**src/rtl/sram_b_reader.sv**
```systemverilog
// ---------------------------------------------------------------------------
// sram_b_reader
// Read sequencer between the sram_B weight buffer (1-cycle registered read)
// and the systolic-array B-operand input. On start it walks a rows x cols
// tile from base_addr with a programmable row stride and issues at most one
// SRAM read per cycle. A small 4-entry FIFO absorbs the SRAM read latency.
// Elements leave as a valid/ready byte stream tagged with line-end and
// tile-end markers.
//
// Build option:
//   SRAM_B_RD_COL_MAJOR_EN  defined   -> column-outer traversal (the inner
//                                        loop steps rows by row_stride)
//                           undefined -> row-outer traversal (default)
//
// Ports:
//   clk, rst          clock, synchronous active-high reset
//   start             one-cycle request, sampled only in IDLE
//   base_addr         address of element (0,0)
//   row_stride        address distance between consecutive rows
//   rows, cols        tile dimensions (0 gives an empty tile)
//   busy, done        busy from accepted start through done; done is a pulse
//   sram_ce/we/addr   SRAM read port (we tied low)
//   sram_dout         SRAM read data, valid the cycle after ce
//   b_data/b_valid/b_ready              output stream handshake
//   b_last_row_elem   head element closes its outer-loop line
//   b_last            head element is the final element of the tile
// ---------------------------------------------------------------------------
module sram_b_reader #(
    parameter int ADDR_W = 10,
    parameter int DATA_W = 8,
    parameter int DIM_W  = 6
) (
    input  logic              clk,
    input  logic              rst,
    input  logic              start,
    input  logic [ADDR_W-1:0] base_addr,
    input  logic [ADDR_W-1:0] row_stride,
    input  logic [DIM_W-1:0]  rows,
    input  logic [DIM_W-1:0]  cols,
    output logic              busy,
    output logic              done,
    output logic              sram_ce,
    output logic              sram_we,
    output logic [ADDR_W-1:0] sram_addr,
    input  logic [DATA_W-1:0] sram_dout,
    output logic [DATA_W-1:0] b_data,
    output logic              b_valid,
    input  logic              b_ready,
    output logic              b_last_row_elem,
    output logic              b_last
);

    localparam logic [DIM_W-1:0]  DIM_ONE  = DIM_W'(1);
    localparam logic [DIM_W-1:0]  DIM_ZERO = DIM_W'(0);
    localparam logic [ADDR_W-1:0] ADDR_ONE = ADDR_W'(1);
    localparam int                ENTRY_W  = DATA_W + 2;

    typedef enum logic [1:0] {
        ST_IDLE  = 2'd0,
        ST_RUN   = 2'd1,
        ST_DRAIN = 2'd2,
        ST_DONE  = 2'd3
    } state_t;

    state_t                  state_q, state_d;
    logic [ADDR_W-1:0]       inner_step_q, inner_step_d;
    logic [ADDR_W-1:0]       outer_step_q, outer_step_d;
    logic [DIM_W-1:0]        inner_max_q, inner_max_d;
    logic [DIM_W-1:0]        outer_max_q, outer_max_d;
    logic [DIM_W-1:0]        c_q, c_d;
    logic [DIM_W-1:0]        r_q, r_d;
    logic [ADDR_W-1:0]       next_addr_q, next_addr_d;
    logic [ADDR_W-1:0]       line_base_q, line_base_d;
    // Issue stage: ce_q is the read presented to the SRAM this cycle.
    logic                    ce_q, ce_d;
    logic [ADDR_W-1:0]       addr_q, addr_d;
    logic                    iss_row_q, iss_row_d;
    logic                    iss_last_q, iss_last_d;
    // Capture stage: sram_dout holds the data of this read.
    logic                    cap_q, cap_d;
    logic                    cap_row_q, cap_row_d;
    logic                    cap_last_q, cap_last_d;
    // Output FIFO, entry = {last, last_row_elem, data}.
    logic [3:0][ENTRY_W-1:0] fifo_q, fifo_d;
    logic [1:0]              wr_ptr_q, wr_ptr_d;
    logic [1:0]              rd_ptr_q, rd_ptr_d;
    logic [2:0]              count_q, count_d;
    logic                    busy_q, busy_d;
    logic                    done_q, done_d;

    // Combinational helpers.
    logic                    pop_s, push_s;
    logic [2:0]              count_next_s;
    logic [ADDR_W-1:0]       in_inner_step_s, in_outer_step_s;
    logic [DIM_W-1:0]        in_inner_max_s, in_outer_max_s;
    logic [ADDR_W-1:0]       src_addr_s, src_base_s, src_inner_step_s, src_outer_step_s;
    logic [DIM_W-1:0]        src_c_s, src_r_s, src_inner_max_s, src_outer_max_s;
    logic                    src_last_line_s, src_last_tile_s;
    logic                    want_issue_s, room_s, issue_s, empty_tile_s;
    logic [ENTRY_W-1:0]      head_s;

`ifdef SRAM_B_RD_COL_MAJOR_EN
    assign in_inner_step_s = row_stride;
    assign in_outer_step_s = ADDR_ONE;
    assign in_inner_max_s  = rows - DIM_ONE;
    assign in_outer_max_s  = cols - DIM_ONE;
`else
    assign in_inner_step_s = ADDR_ONE;
    assign in_outer_step_s = row_stride;
    assign in_inner_max_s  = cols - DIM_ONE;
    assign in_outer_max_s  = rows - DIM_ONE;
`endif

    // Next-state, address walk, issue throttling and FIFO bookkeeping.
    always_comb begin
        state_d      = state_q;
        inner_step_d = inner_step_q;
        outer_step_d = outer_step_q;
        inner_max_d  = inner_max_q;
        outer_max_d  = outer_max_q;
        c_d          = c_q;
        r_d          = r_q;
        next_addr_d  = next_addr_q;
        line_base_d  = line_base_q;
        ce_d         = 1'b0;
        addr_d       = addr_q;
        iss_row_d    = 1'b0;
        iss_last_d   = 1'b0;
        fifo_d       = fifo_q;

        empty_tile_s = (rows == DIM_ZERO) || (cols == DIM_ZERO);
        pop_s        = (count_q != 3'd0) && b_ready;
        push_s       = cap_q;
        count_next_s = count_q + {2'b00, push_s} - {2'b00, pop_s};

        // In IDLE the first read is issued straight from the ports so that
        // sram_ce rises in the cycle right after start is sampled.
        if (state_q == ST_IDLE) begin
            src_addr_s       = base_addr;
            src_base_s       = base_addr;
            src_c_s          = DIM_ZERO;
            src_r_s          = DIM_ZERO;
            src_inner_step_s = in_inner_step_s;
            src_outer_step_s = in_outer_step_s;
            src_inner_max_s  = in_inner_max_s;
            src_outer_max_s  = in_outer_max_s;
        end else begin
            src_addr_s       = next_addr_q;
            src_base_s       = line_base_q;
            src_c_s          = c_q;
            src_r_s          = r_q;
            src_inner_step_s = inner_step_q;
            src_outer_step_s = outer_step_q;
            src_inner_max_s  = inner_max_q;
            src_outer_max_s  = outer_max_q;
        end
        src_last_line_s = (src_c_s == src_inner_max_s);
        src_last_tile_s = src_last_line_s && (src_r_s == src_outer_max_s);

        case (state_q)
            ST_IDLE: want_issue_s = start && !empty_tile_s;
            ST_RUN:  want_issue_s = 1'b1;
            default: want_issue_s = 1'b0;
        endcase
        // The read decided now is presented next cycle; by then the reads in
        // flight are that read plus the one currently on the SRAM port, so
        // FIFO + in-flight never exceeds 4.
        room_s  = (count_next_s + {2'b00, ce_q}) < 3'd4;
        issue_s = want_issue_s && room_s;

        if (issue_s) begin
            ce_d       = 1'b1;
            addr_d     = src_addr_s;
            iss_row_d  = src_last_line_s;
            iss_last_d = src_last_tile_s;
            if (src_last_line_s) begin
                line_base_d = src_base_s + src_outer_step_s;
                next_addr_d = src_base_s + src_outer_step_s;
                c_d         = DIM_ZERO;
                r_d         = src_r_s + DIM_ONE;
            end else begin
                line_base_d = src_base_s;
                next_addr_d = src_addr_s + src_inner_step_s;
                c_d         = src_c_s + DIM_ONE;
                r_d         = src_r_s;
            end
        end else begin
            ce_d = 1'b0;
        end

        cap_d      = ce_q;
        cap_row_d  = iss_row_q;
        cap_last_d = iss_last_q;

        if (push_s) begin
            fifo_d[wr_ptr_q] = {cap_last_q, cap_row_q, sram_dout};
        end else begin
            fifo_d = fifo_q;
        end
        wr_ptr_d = wr_ptr_q + {1'b0, push_s};
        rd_ptr_d = rd_ptr_q + {1'b0, pop_s};
        count_d  = count_next_s;

        case (state_q)
            ST_IDLE: begin
                if (start) begin
                    inner_step_d = in_inner_step_s;
                    outer_step_d = in_outer_step_s;
                    inner_max_d  = in_inner_max_s;
                    outer_max_d  = in_outer_max_s;
                    if (empty_tile_s) begin
                        state_d = ST_DONE;
                    end else if (issue_s && src_last_tile_s) begin
                        state_d = ST_DRAIN;
                    end else begin
                        state_d = ST_RUN;
                    end
                end else begin
                    state_d = ST_IDLE;
                end
            end
            ST_RUN: begin
                if (issue_s && src_last_tile_s) begin
                    state_d = ST_DRAIN;
                end else begin
                    state_d = ST_RUN;
                end
            end
            ST_DRAIN: begin
                // Leave on the edge of the final handshake so done follows it
                // immediately.
                if ((count_next_s == 3'd0) && !ce_q && !cap_q) begin
                    state_d = ST_DONE;
                end else begin
                    state_d = ST_DRAIN;
                end
            end
            ST_DONE: state_d = ST_IDLE;
            default: state_d = ST_IDLE;
        endcase

        busy_d = (state_d != ST_IDLE);
        done_d = (state_d == ST_DONE);
    end

    // State and datapath registers with synchronous reset.
    always_ff @(posedge clk) begin
        if (rst) begin
            state_q      <= ST_IDLE;
            inner_step_q <= {ADDR_W{1'b0}};
            outer_step_q <= {ADDR_W{1'b0}};
            inner_max_q  <= DIM_ZERO;
            outer_max_q  <= DIM_ZERO;
            c_q          <= DIM_ZERO;
            r_q          <= DIM_ZERO;
            next_addr_q  <= {ADDR_W{1'b0}};
            line_base_q  <= {ADDR_W{1'b0}};
            ce_q         <= 1'b0;
            addr_q       <= {ADDR_W{1'b0}};
            iss_row_q    <= 1'b0;
            iss_last_q   <= 1'b0;
            cap_q        <= 1'b0;
            cap_row_q    <= 1'b0;
            cap_last_q   <= 1'b0;
            fifo_q       <= {(4*ENTRY_W){1'b0}};
            wr_ptr_q     <= 2'd0;
            rd_ptr_q     <= 2'd0;
            count_q      <= 3'd0;
            busy_q       <= 1'b0;
            done_q       <= 1'b0;
        end else begin
            state_q      <= state_d;
            inner_step_q <= inner_step_d;
            outer_step_q <= outer_step_d;
            inner_max_q  <= inner_max_d;
            outer_max_q  <= outer_max_d;
            c_q          <= c_d;
            r_q          <= r_d;
            next_addr_q  <= next_addr_d;
            line_base_q  <= line_base_d;
            ce_q         <= ce_d;
            addr_q       <= addr_d;
            iss_row_q    <= iss_row_d;
            iss_last_q   <= iss_last_d;
            cap_q        <= cap_d;
            cap_row_q    <= cap_row_d;
            cap_last_q   <= cap_last_d;
            fifo_q       <= fifo_d;
            wr_ptr_q     <= wr_ptr_d;
            rd_ptr_q     <= rd_ptr_d;
            count_q      <= count_d;
            busy_q       <= busy_d;
            done_q       <= done_d;
        end
    end

    // Stream outputs come from the FIFO head; zero when the FIFO is empty.
    always_comb begin
        head_s  = fifo_q[rd_ptr_q];
        b_valid = (count_q != 3'd0);
        if (b_valid) begin
            b_data          = head_s[DATA_W-1:0];
            b_last_row_elem = head_s[DATA_W];
            b_last          = head_s[DATA_W+1];
        end else begin
            b_data          = {DATA_W{1'b0}};
            b_last_row_elem = 1'b0;
            b_last          = 1'b0;
        end
    end

    assign busy      = busy_q;
    assign done      = done_q;
    assign sram_ce   = ce_q;
    assign sram_we   = 1'b0;
    assign sram_addr = addr_q;

endmodule

```
**config.mk**
```make
export PLATFORM = asap7
export DESIGN_NAME = sram_b_reader
export DESIGN_NICKNAME = d
export VERILOG_FILES = /design/src/rtl/sram_b_reader.sv
export SDC_FILE = /design/constraint.sdc
export NUM_CORES = 1
export LEC_CHECK = 0
export BUFFER_PORTS_ARGS = -buffer_cell BUFx2_ASAP7_75t_R
export CORE_UTILIZATION = 56
export CORNER = WC
export CTS_BUF_LIST = BUFx4_ASAP7_75t_R BUFx8_ASAP7_75t_R
export DETAILED_ROUTE_END_ITERATION = 7
export PLACE_DENSITY_LB_ADDON = 0.12
export SLEW_MARGIN = 20
export SYNTH_ARGS = -nofsm -noshare
export SYNTH_HDL_FRONTEND = slang
export SYNTH_SLANG_ARGS = --single-unit
```
**constraint.sdc**
```tcl
# times in ps, capacitances in fF
create_clock -name clk -period 870 [get_ports clk]
set_input_delay 43.5 -clock clk [delete_from_list [all_inputs] [get_ports clk]]
set_output_delay 43.5 -clock clk [all_outputs]
set_load 0.5 [all_outputs]
```
**asap7_excerpts/config.mk**
```make
# Excerpt of asap7/config.mk
# A value set with ?= is a default, which the design's own settings replace.
export DONT_USE_CELLS          = *x1p*_ASAP7* *xp*_ASAP7*
export DONT_USE_CELLS          += SDF* ICG*
export IO_PLACER_H             ?= M4
export IO_PLACER_V             ?= M5
export PLACE_DENSITY ?= 0.60
export MIN_ROUTING_LAYER       ?= M2
export MIN_CLK_ROUTING_LAYER   ?= M4
export MAX_ROUTING_LAYER       ?= M7
```
**asap7_excerpts/tech.lef**
```lef
# Excerpt of asap7/lef/asap7_tech_1x_201209.lef
LAYER M1
  TYPE ROUTING ;
  DIRECTION VERTICAL ;
  PITCH 0.036 ;
  WIDTH 0.018 ;
END M1
LAYER M2
  TYPE ROUTING ;
  DIRECTION HORIZONTAL ;
  WIDTH 0.018 ;
  PITCH 0.045 0.036 ;
END M2
LAYER M3
  TYPE ROUTING ;
  DIRECTION VERTICAL ;
  PITCH 0.036 ;
  WIDTH 0.018 ;
END M3
LAYER M4
  TYPE ROUTING ;
  DIRECTION HORIZONTAL ;
  PITCH 0.048 ;
  WIDTH 0.024 ;
END M4
LAYER M5
  TYPE ROUTING ;
  DIRECTION VERTICAL ;
  PITCH 0.048 ;
  WIDTH 0.024 ;
END M5
LAYER M6
  TYPE ROUTING ;
  DIRECTION HORIZONTAL ;
  PITCH 0.064 ;
  WIDTH 0.032 ;
END M6
LAYER M7
  TYPE ROUTING ;
  DIRECTION VERTICAL ;
  PITCH 0.064 ;
  WIDTH 0.032 ;
  TYPE ROUTING ;
  DIRECTION VERTICAL ;
END M7
# Excerpt of asap7/lef/asap7sc7p5t_28_R_1x_220121a.lef
SITE asap7sc7p5t
  CLASS CORE ;
  SIZE 0.054 BY 0.270 ;
END asap7sc7p5t
```
**asap7_excerpts/setRC.tcl**
```tcl
# Excerpt of asap7/setRC.tcl
# Resistance in kohm and capacitance in fF, per um of wire. Final timing uses extracted values instead.
set_layer_rc -layer M2 -resistance 4.62311E-02 -capacitance 1.84542E-01
set_layer_rc -layer M3 -resistance 3.63251E-02 -capacitance 1.53955E-01
set_layer_rc -layer M4 -resistance 2.03083E-02 -capacitance 1.89434E-01
set_layer_rc -layer M5 -resistance 1.93005E-02 -capacitance 1.71593E-01
set_layer_rc -layer M6 -resistance 1.18619E-02 -capacitance 1.76146E-01
set_layer_rc -layer M7 -resistance 1.25311E-02 -capacitance 1.47030E-01
set_wire_rc -signal -resistance 3.23151E-02 -capacitance 1.73323E-01
set_wire_rc -clock -resistance 5.13971E-02 -capacitance 1.44549E-01
```
**asap7_excerpts/cells.lib**
```liberty
/* An excerpt, not the whole library; the values are those that the flow read. Cells: for some kinds
   of gate, the type with the most total area after synthesis of run 1. It also covers part of the
   worst setup path after layout of run 1. Some of that path's arcs have their delay table, in full.
   Of an arc's conditions, only those that set its delay on the path are kept. The other tables are
   samples, cut to their first index points. All files have the units and conditions of the first.
   Everything else is left out. */
/* asap7/lib/NLDM/asap7sc7p5t_AO_RVT_SS_nldm_211120.lib.gz */
library (asap7sc7p5t_AO_RVT_SS_nldm_211120) {
  delay_model : table_lookup;
  capacitive_load_unit (1,ff);
  leakage_power_unit : "1pW";
  time_unit : "1ps";
  voltage_unit : "1V";
  nom_temperature : 100;
  nom_voltage : 0.63;
  operating_conditions (PVT_0P63V_100C) {
    process : 1;
    temperature : 100;
    voltage : 0.63;
  }
  lu_table_template (delay_template_7x7_x1) {
    variable_1 : input_net_transition;
    variable_2 : total_output_net_capacitance;
  }
  cell (AO211x2_ASAP7_75t_R) {
    area : 0.23328;
    pin (Y) {
      direction : output;
      function : "(A1 * A2) + (B) + (C)";
      timing () {
        related_pin : "C";
        timing_sense : positive_unate;
        timing_type : combinational;
        when : "(A1 * !A2 * !B)";
        cell_rise (delay_template_7x7_x1) {
          index_1 ("5, 10, 20, 40, 80, 160, 320");
          index_2 ("1.44, 2.88, 5.76, 11.52, 23.04, 46.08, 92.16");
          values ( \
            "30.3268, 36.03, 46.019, 64.8414, 101.875, 175.715, 323.241", \
            "31.931, 37.6281, 47.6114, 66.4461, 103.48, 177.329, 324.849", \
            "35.5353, 41.2141, 51.2941, 70.1111, 107.11, 180.926, 328.456", \
            "42.7297, 48.4014, 58.3731, 77.2288, 114.307, 188.174, 335.711", \
            "54.8279, 60.7239, 70.8862, 89.7783, 126.825, 200.687, 348.236", \
            "72.3301, 78.7306, 89.261, 108.323, 145.591, 219.319, 366.9", \
            "98.3706, 105.578, 116.836, 136.247, 173.492, 247.307, 394.86" \
          );
        }
      }
    }
    pin (A1) {
      direction : input;
      capacitance : 0.843544;
    }
    pin (A2) {
      direction : input;
      capacitance : 0.793978;
    }
    pin (B) {
      direction : input;
      capacitance : 0.768002;
    }
    pin (C) {
      direction : input;
      capacitance : 0.807729;
    }
  }
}
/* asap7/lib/NLDM/asap7sc7p5t_INVBUF_RVT_SS_nldm_220122.lib.gz */
library (asap7sc7p5t_INVBUF_RVT_SS_nldm_211120) {
  cell (BUFx2_ASAP7_75t_R) {
    area : 0.0729;
    leakage_power () {
      value : 1885.9;
    }
    pin (Y) {
      direction : output;
      function : "A";
    }
    pin (A) {
      direction : input;
      capacitance : 0.5065;
    }
  }
}
/* asap7/lib/NLDM/asap7sc7p5t_OA_RVT_SS_nldm_211120.lib.gz */
library (asap7sc7p5t_OA_RVT_SS_nldm_211120) {
  power_lut_template (power_template_7x7_x1) {
    variable_1 : input_transition_time;
    variable_2 : total_output_net_capacitance;
  }
  cell (OA211x2_ASAP7_75t_R) {
    area : 0.11664;
    leakage_power () {
      value : 2244.72;
    }
    pin (Y) {
      direction : output;
      function : "(A1 * B * C) + (A2 * B * C)";
      internal_power () {
        related_pin : "C";
        when : "(!A1 * A2 * B)";
        rise_power (power_template_7x7_x1) {
          index_1 ("5, 10, 20");
          index_2 ("1.44, 2.88, 5.76");
          values ( \
            "0.144204, 0.147983, 0.153356", \
            "0.143526, 0.147316, 0.152739", \
            "0.142332, 0.146423, 0.15177" \
          );
        }
      }
    }
    pin (A1) {
      direction : input;
      capacitance : 0.452518;
    }
    pin (A2) {
      direction : input;
      capacitance : 0.481403;
    }
    pin (B) {
      direction : input;
      capacitance : 0.364942;
    }
    pin (C) {
      direction : input;
      capacitance : 0.375156;
    }
  }
}
/* asap7/lib/NLDM/asap7sc7p5t_SEQ_RVT_SS_nldm_220123.lib */
library (asap7sc7p5t_SEQ_RVT_SS_nldm_220123) {
  power_lut_template (passive_power_template_7x1) {
    variable_1 : input_transition_time;
  }
  cell (DFFHQNx1_ASAP7_75t_R) {
    area : 0.2916;
    leakage_power () {
      value : 3148.24;
    }
    pin (QN) {
      direction : output;
      function : "IQN";
    }
    pin (CLK) {
      direction : input;
      capacitance : 0.446638;
      internal_power () {
        when : "(!D * !QN)";
        fall_power (passive_power_template_7x1) {
          index_1 ("5, 10, 20");
          values ( \
            "0.451302, 0.449199, 0.445102" \
          );
        }
      }
    }
    pin (D) {
      direction : input;
      capacitance : 0.524726;
    }
    ff (IQN,IQNN) {
      clocked_on : "CLK";
      next_state : "!D";
    }
  }
}
/* asap7/lib/NLDM/asap7sc7p5t_SIMPLE_RVT_SS_nldm_211120.lib.gz */
library (asap7sc7p5t_SIMPLE_RVT_SS_nldm_211120) {
  lu_table_template (delay_template_7x7_x1) {
    variable_1 : input_net_transition;
    variable_2 : total_output_net_capacitance;
  }
  cell (FAx1_ASAP7_75t_R) {
    area : 0.20412;
    pin (CON) {
      direction : output;
      function : "(!A * !B) + (!A * !CI) + (!B * !CI)";
      timing () {
        related_pin : "CI";
        timing_sense : negative_unate;
        timing_type : combinational;
        when : "(A * !B)";
        cell_fall (delay_template_7x7_x1) {
          index_1 ("5, 10, 20, 40, 80, 160, 320");
          index_2 ("0.72, 1.44, 2.88, 5.76, 11.52, 23.04, 46.08");
          values ( \
            "19.9923, 26.496, 39.2845, 64.6904, 115.389, 216.713, 419.268", \
            "21.6189, 28.1491, 41.0496, 66.4891, 117.19, 218.527, 421.116", \
            "24.8813, 31.3667, 44.2687, 69.6948, 120.448, 221.717, 424.262", \
            "31.6799, 38.2585, 50.8605, 76.6521, 127.26, 228.32, 430.818", \
            "41.8858, 50.4605, 65.0699, 90.5809, 140.909, 242.211, 444.273", \
            "55.2905, 67.4817, 86.9333, 118.223, 169.359, 269.178, 472.387", \
            "73.302, 89.2543, 116.497, 158.788, 222.967, 325.665, 527.558" \
          );
        }
      }
    }
    pin (SN) {
      direction : output;
      function : "(A * B * !CI) + (A * !B * CI) + (!A * B * CI) + (!A * !B * !CI)";
    }
    pin (A) {
      direction : input;
      capacitance : 1.68142;
    }
    pin (B) {
      direction : input;
      capacitance : 1.83977;
    }
    pin (CI) {
      direction : input;
      capacitance : 1.3961;
    }
  }
  cell (NAND2x1_ASAP7_75t_R) {
    area : 0.08748;
    leakage_power () {
      value : 1019.9;
    }
    pin (Y) {
      direction : output;
      function : "(!A) + (!B)";
    }
    pin (A) {
      direction : input;
      capacitance : 0.924899;
    }
    pin (B) {
      direction : input;
      capacitance : 0.924444;
    }
  }
}
```
The excerpt's cells in the synthesized netlist of run 1
Instances and area: DFFHQNx1 (number 122, area of all instances 35.575 um2); OA211x2 (number 102, area of all instances 11.897 um2); NAND2x1 (number 127, area of all instances 11.110 um2); BUFx2 (number 123, area of all instances 8.967 um2); FAx1 (number 3, area of all instances 0.612 um2); AO211x2 (number 1, area of all instances 0.233 um2); types not in the excerpt (34) (number 411, area of all instances 41.159 um2); all cells (number 889, area of all instances 109.554 um2).

Worst setup path after layout of run 1, arc by arc
With extracted wires. A load is pins plus wire; the timer also models wire resistance, so a delay can differ from the table's value at that load.

Path kind: reg-to-reg. Launch clock arrival: 113.1 ps.

Arcs: DFFHQNx1 (timing arc CLK to QN, edges rise to fall, input wire delay 0.0 ps, input slew 22.8 ps, fanout 10, load 7.40 fF, arc delay 124.2 ps, output arrival 237.3 ps); AND2x2 (timing arc A to Y, edges fall to fall, input wire delay 1.0 ps, input slew 100.6 ps, fanout 21, load 16.72 fF, arc delay 96.6 ps, output arrival 334.9 ps); OR3x1 (timing arc C to Y, edges fall to fall, input wire delay 4.6 ps, input slew 100.0 ps, fanout 1, load 0.61 fF, arc delay 57.0 ps, output arrival 396.5 ps); OA21x2 (timing arc B to Y, edges fall to fall, input wire delay 0.0 ps, input slew 19.2 ps, fanout 1, load 1.43 fF, arc delay 30.0 ps, output arrival 426.6 ps); FAx1 (timing arc CI to CON, edges fall to rise, input wire delay 0.1 ps, input slew 19.1 ps, fanout 2, load 2.10 fF, arc delay 49.7 ps, output arrival 476.4 ps); FAx1 (timing arc CI to CON, edges rise to fall, input wire delay 0.2 ps, input slew 89.8 ps, fanout 1, load 0.60 fF, arc delay 42.0 ps, output arrival 518.6 ps); INVx1 (timing arc A to Y, edges fall to rise, input wire delay 0.0 ps, input slew 48.0 ps, fanout 2, load 2.21 fF, arc delay 34.4 ps, output arrival 553.1 ps); AO211x2 (timing arc C to Y, edges rise to rise, input wire delay 0.3 ps, input slew 43.8 ps, fanout 1, load 0.98 fF, arc delay 42.0 ps, output arrival 595.3 ps); AO31x2 (timing arc A3 to Y, edges rise to rise, input wire delay 0.1 ps, input slew 23.0 ps, fanout 2, load 1.19 fF, arc delay 33.5 ps, output arrival 628.9 ps); AND4x1 (timing arc B to Y, edges rise to rise, input wire delay 0.1 ps, input slew 18.9 ps, fanout 1, load 1.05 fF, arc delay 47.2 ps, output arrival 676.3 ps); OA31x2 (timing arc A2 to Y, edges rise to rise, input wire delay 0.1 ps, input slew 27.3 ps, fanout 1, load 0.93 fF, arc delay 42.1 ps, output arrival 718.5 ps); XNOR2x2 (timing arc B to Y, edges rise to fall, input wire delay 0.1 ps, input slew 17.5 ps, fanout 1, load 0.72 fF, arc delay 52.4 ps, output arrival 771.0 ps); OA21x2 (timing arc A2 to Y, edges fall to fall, input wire delay 0.1 ps, input slew 15.1 ps, fanout 2, load 1.99 fF, arc delay 40.9 ps, output arrival 812.0 ps); AOI221x1 (timing arc B1 to Y, edges fall to rise, input wire delay 0.1 ps, input slew 23.0 ps, fanout 1, load 0.73 fF, arc delay 23.7 ps, output arrival 835.8 ps).

Arrival time: 835.8 ps. Required time: 951.8 ps. Slack: 116.0 ps.

==> results of run 1 <==
==> layout make-up <==
cell class                      instances  area, um^2
Clock inverter                          7      0.4811
Inverter                               76       3.339
Sequential cell                       122       35.60
Fill cell                            1001       76.91
Timing Repair Buffer                  108       8.106
Tie cell                                1     0.04374
Tap cell                              102       2.974
Clock buffer                           25       4.082
Multi-Input combinational cell        554       60.30
==> cell families (layout without fill, tap and decap cells) <==
group / after synthesis / in the layout / synth area share (%)
adders and majority gates: 5 / 5 / 0.7985
xor gates and xnor gates: 46 / 46 / 6.734
DFF: 122 / 122 / 32.47
buffers and inverters: 212 / 216 / 12.44
AOI/OAI and AO/OA: 235 / 235 / 25.29
and+or+nand+nor: 268 / 268 / 22.23
other: 1 / 1 / 0.03993
==> flip-flops by register name, summed over array words and instances (netlist names), 2 cells and up <==
name and cells:
outer_step_q 10, inner_max_q 6, c_q 6, rd_ptr_q 2, fifo_q 40, r_q 6
sram_addr 10, state_q 2, outer_max_q 6, next_addr_q 10, wr_ptr_q 2, line_base_q 10
count_q 3
==> metrics by stage <==
stage / util, % / area [um^2] / hold WS (ps) / worst slack [ps] / power [W]
4_1_cts: 59.91 / 114.9 / 0.3080 / 118.4 / 0.0005391
5_1_grt: 59.91 / 114.9 / 0.5499 / 92.24 / 0.0005566
3_3_place_gp: 56.48 / 108.3 / 73.27 / 135.6 / 0.0004143
2_1_floorplan: - / 109.6 / 71.70 / 68.41 / 0.0004049
3_5_place_dp: 56.62 / 108.6 / 72.57 / 125.9 / 0.0004178
6_report: 59.91 / 114.9 / 2.771 / 116.0 / 0.0005377
==> routing by layer <==
metal / vias to the layer above / global-route usage, %
M7: - / 0
M6: 0 / 0
M5: 0 / 2.558
M4: 53 / 2.299
M3: 419 / 20.13
M2: 4015 / 22.74
M1: 2937 / -
==> cell usage in the layout, fill, tap and decap left out, drive strengths merged, types with 3 or more instances in the layout <==
cell type    n
BUF        133
NAND2      128
DFFHQN     122
OA211      102
INV         83
AO21        39
XNOR2       32
NOR2        29
OA21        29
OR3         28
AND3        22
AND2        20
AOI21       19
OR2         15
XOR2        14
AOI211      12
OAI21       11
AND4         9
AOI221       7
OR4          6
OR5          6
AO32         5
AO221        4
FA           3
==> report_power, final <==
part           switching [W]  internal, W
combinational       0.000107     0.000114
clock              0.0000499    0.0000722
sequential         0.0000237     0.000169
total               0.000181     0.000356
==> worst max-delay path by stage <==
stage	startpoint	end	slack, ps	depth (start not counted)
2_1_floorplan	state_q[0]	line_base_q[9]	68	17
3_3_place_gp	state_q[1]	line_base_q[9]	136	13
3_5_place_dp	state_q[1]	next_addr_q[9]	126	13
4_1_cts	state_q[1]	line_base_q[9]	118	13
5_1_grt	state_q[1]	next_addr_q[9]	92	13
6_report	state_q[1]	next_addr_q[9]	116	13
==> worst min-delay path: cells and delay by family <==
kind            cells  cell delay, ps
compound gates      1              22
buf+inv             2              68
==> run_results.csv, run 1 <==
group,metric,value,unit
sta,max_freq,1326,MHz
clock_network,h-tree-depth,4,
yosys,synth.top_cell.area_share,32.47,%
global_routing,grt_max_degree,47,
layout,area_growth,4.911,%
sta,period_share,86.67,%
place,io_buffers,67,
die,dieArea,255.6,um^2
hold_path,worstHoldStart,"rst",
sta,tns,0,ps
sta,slew_violations,0,
routing,drtAntennaViolNets,0,
die,pin_count,69,
hold_path,holdPathEnd,"c_q[2]",
yosys,ys_seq_area_share,32.47,%
clock_network,cts_tree,"built",
setup_path,path_class,"register to register",
clock_network,postCtsSetupRepairBufs,0,
global_routing,grtUsageTotal,9.843,%
clock_network,root_buffer,"BUFx4",
routing,viasPerCell,7.461,
global_routing,overflow,0,
yosys,synth_most_common_cell,"NAND2x1",
setup_path,cp-end-kind,"register",
routing,dr.pass1.iters,4,
routing,m3_length,1021,um
setup_path,rrSetupSlack,116,ps
clock_network,postCtsHoldBufs,24,
routing,wl,2056,um
sta,hold_viol,0,
run_status,status,"finished, final reports clean",
global_routing,grt_pass1_wl,3356,um
setup_path,cp.arrival,836,ps
yosys,synth_top_area_cell,"DFFHQNx1",
sta,relSlewSlack,24.03,%
yosys,syn_avg_cell_area,0.1232,um^2
die,fp.dieH,15.99,um
sta,rsz0062_at_grt,"no",
layout,fin_nets,927,
setup_path,start_kind,"register",
pwr,peakVddDrop,0.002315,V
setup_path,crit_buf_inv,1,
yosys,synth_flop_cell,"DFFHQNx1",
yosys,synth_area,109.6,um^2
yosys,synthTopCellsByCount,"127 x NAND2x1, 123 x BUFx2, 122 x DFFHQNx1",
pwr,powerDensity,4679,mW/mm^2
setup_path,reg2reg_from,"state_q[1]",
yosys,synthCells,889,
yosys,synth_warnings,1,
yosys,yosys_register_bits,122,
clock_network,numCtsBuffers,17,
die,std_cell_rows,51,
sta,tightest_slew,243.1,ps
yosys,synthTopCellsByArea,"DFFHQNx1 32%, OA211x2 11%, NAND2x1 10%",
hold_path,min_path_cells,3,
place,gp_congestion,0.5536,
place,place_inst,939,
yosys,synth-async-reset-ratio,0,%
die,start_util,57.11,%
place,dp_hpwl,1441,um
setup_path,crit_family,"compound AO/OA/AOI/OAI gates",
die,chipWidth,15.99,um
sta,fin_skew,7.104,ps
sta,layout_min_cycle_time,754.0,ps
global_routing,grt_pass1_vias,6935,
setup_path,crit_fanout,21,
clock_network,clk_pin_slew,23,ps
sta,setup-violations-final,0,
yosys,synth.distinct_cells,40,
setup_path,timing.rr.end,"next_addr_q[9]",
pwr,leakage,1364,nW
clock_network,cts.path.max_buffers,2,
clock_network,cts_resized,0,
routing,drtIter0Drc,179,
die,core-area,191.8,um^2
setup_path,slowest_delay,124,ps
routing,vias,7424,
yosys,syn_nets,936,
routing,drc,0,
routing,wirelength_m2,816,um
flow_run,maxCapViolations,0,
clock_network,clock_latency,114,ps
setup_path,ff2ff_path_depth,13,
clock_network,clock_sinks,122,
routing,top_layer,"M5",
setup_path,cp_cell_sequence,"AND2x2 > OR3x1 > OA21x2 > FAx1 > FAx1 > INVx1 > AO211x2 > AO31x2 > AND4x1 > OA31x2 > XNOR2x2 > OA21x2 > AOI221x1",
setup_path,required,952,ps
hold_path,worst_hold_path_type,"input pin to register",
routing,wl_m4,171,um
layout,stdcell_count,995,
layout,drive_above_1_share,40.65,%
setup_path,cp_slowest_cell,"DFFHQNx1",
layout,antennaDiodeCount,0,
routing,wl_per_cell,2.066,um
(Power assumes the default switching activity.)
==> run 2, diff against run 1 <==
--- a/config.mk
+++ b/config.mk
@@ -10,6 +10,7 @@
 export CORNER = WC
 export CTS_BUF_LIST = BUFx4_ASAP7_75t_R BUFx8_ASAP7_75t_R
 export DETAILED_ROUTE_END_ITERATION = 7
+export MAX_ROUTING_LAYER = M5
 export PLACE_DENSITY_LB_ADDON = 0.12
 export SLEW_MARGIN = 20
 export SYNTH_ARGS = -nofsm -noshare
==> constraint.sdc (replaced) <==
# times in ps, capacitances in fF
create_clock -name clk -period 680 [get_ports clk]
set_input_delay 34 -clock clk [delete_from_list [all_inputs] [get_ports clk]]
set_output_delay 34 -clock clk [all_outputs]
set_load 0.5 [all_outputs]
==> run 2 against run 1 <==
  * Wire length is 3.0% higher
  * Design area rose by 3.3%
  * Critical path depth grew 1
  * Combinational power up 38%
  * Utilization increased by 2.0 points
  * Worst setup slack worse by 110 ps
  * Sequential cell count is the same
  * Register-to-register slack lost 110 ps
  * Power increased by 29%
  * Non-clock buffer count rose by 51
  * Sequential power grew 27%
==> run_results.csv, run 2 (synthesis gave the netlist of run 1 again) <==
group,metric,value,unit
die,core-area,191.8,um^2
setup_path,crit_family,"compound AO/OA/AOI/OAI gates",
place,postPlaceCellArea,110.2,um^2
setup_path,cp_slowest_cell,"DFFHQNx1",
flow_run,maxCapViolations,0,
global_routing,grt_pass1_wl,3413,um
die,fp.dieH,15.99,um
setup_path,required,762,ps
setup_path,cp.arrival,754,ps
layout,fin_area,118.7,um^2
place,dp_hpwl,1510,um
sta,layout_min_cycle_time,671.7,ps
setup_path,cp_cell_sequence,"BUFx3 > NAND2x2 > NOR2x1 > AO21x1 > FAx1 > FAx1 > INVx1 > AO211x2 > AO31x2 > AND4x1 > OA31x2 > XNOR2x2 > OA21x2 > AOI221x1",
layout,layout_commonest_cell,"BUFx2",
clock_network,cts.path.max_buffers,2,
sta,tightest_slew,225.9,ps
routing,wl,2118,um
routing,drtAntennaViolNets,0,
sta,slew_violations,0,
die,std_cell_rows,51,
die,pin_count,69,
place,io_buffers,67,
layout,fin_nets,978,
pwr,leakage,1423,nW
clock_network,h-tree-depth,4,
routing,drc,0,
clock_network,cts_tree,"built",
hold_path,worst_hold_path_type,"input pin to register",
clock_network,clk_pin_slew,22,ps
clock_network,numCtsBuffers,17,
setup_path,crit_buf_inv,2,
die,dieArea,255.6,um^2
layout,largest_reg_flops,40,
setup_path,rrSetupSlack,8,ps
sta,relSlewSlack,29.42,%
sta,max_freq,1489,MHz
run_status,status,"finished, final reports clean",
sta,hold_viol,0,
global_routing,grt_max_degree,56,
setup_path,slowest_delay,97,ps
global_routing,overflow,0,
routing,viasPerCell,7.365,
sta,setup-violations-final,0,
place,place_inst,958,
setup_path,start_kind,"register",
routing,dr.pass1.iters,4,
setup_path,path_class,"register to register",
global_routing,grtUsageTotal,13.01,%
routing,wl_per_cell,2.029,um
layout,area_growth,8.371,%
place,gp_congestion,0.6283,
sta,rsz0062_at_grt,"yes",
routing,vias,7689,
clock_network,root_buffer,"BUFx4",
layout,drive_above_1_share,43.95,%
setup_path,cp-end-kind,"register",
clock_network,clock_latency,114,ps
die,start_util,57.11,%
sta,fin_skew,8.611,ps
die,chipWidth,15.99,um
layout,stdcell_count,1044,
clock_network,clock_sinks,122,
global_routing,grt_pass1_vias,7243,
setup_path,crit_top_cell,"FAx1",
layout,final_cell_mix,"146 x BUFx2, 126 x NAND2x1, 121 x DFFHQNx1, 102 x OA211x2, 75 x INVx1",
pwr,peakVddDrop,0.002332,V
sta,period_share,98.78,%
layout,antennaDiodeCount,0,
routing,drtIter0Drc,215,
setup_path,crit_fanout,5,
layout,top_register,"fifo_q",
pwr,powerDensity,5824,mW/mm^2
## run 2: per-stage QoR
stage	utilization, %	total power (W)	setup slack [ps]	setup TNS [ps]	hold slack, ps
after CTS	61.02	0.0006838	1.229	0	0.01399
after global routing	61.89	0.0007157	-15.96	-35.01	0.3240
after global placement	57.33	0.0005398	26.04	0	72.05
final	61.89	0.0006914	8.299	0	10.23
after floorplan	-	0.0005211	-63.24	-244.9	67.52
after detailed placement	57.46	0.0005436	4.321	0	72.96
## run 2: worst register-to-register path: cells and delay by family, from the launching register on
family                   cells  stage delay (ps)
adder cells (fa/ha/maj)      2               99
AO/OA/AOI/OAI                6              224
XOR/XNOR                     1               53
AND/OR/NAND/NOR              3               96
flip-flops                   1               97
buffers and inverters        2               74
## run 2: repair_timing
action / CTS / global route
hold buffers: 39 / 12
hold endpoints to repair: 57 / 35
gates resized for setup: 0 / 7
endpoints found under the setup margin: 0 / 4
setup buffers: 0 / 4
## run 2: area by class of cell
cell class                      instances  area [um^2]
Timing Repair Buffer                  159        12.23
Inverter                               76        3.353
Clock inverter                         10       0.6269
Fill cell                            1025        73.12
Sequential cell                       122        35.59
Tap cell                              102        2.974
Clock buffer                           20        3.353
Multi-Input combinational cell        554        60.55
Tie cell                                1      0.04374
## run 2: final timing paths
check,startpoint,end,cells past startpoint
worst max register to register,state_q[1],line_base_q[9],14
worst min-delay path,row_stride[0],outer_step_q[0],3
worst max-delay path,state_q[1],line_base_q[9],14
worst min register to register,cap_row_d,cap_row_q,1
## run 2: routing by layer
metal | vias to the layer above | GRT usage (%) | wire [um]
M7 | - | - | 0
M6 | 0 | - | 0
M5 | 0 | 1.946 | 39
M4 | 42 | 2.540 | 150
M3 | 378 | 21.13 | 1084
M2 | 4233 | 22.74 | 844
M1 | 3036 | - | -
## run 2: report_power, final
part | switching, W | internal, W
Clock | 0.0000623 | 0.0000774
Combinational | 0.000146 | 0.000160
Sequential | 0.0000277 | 0.000217
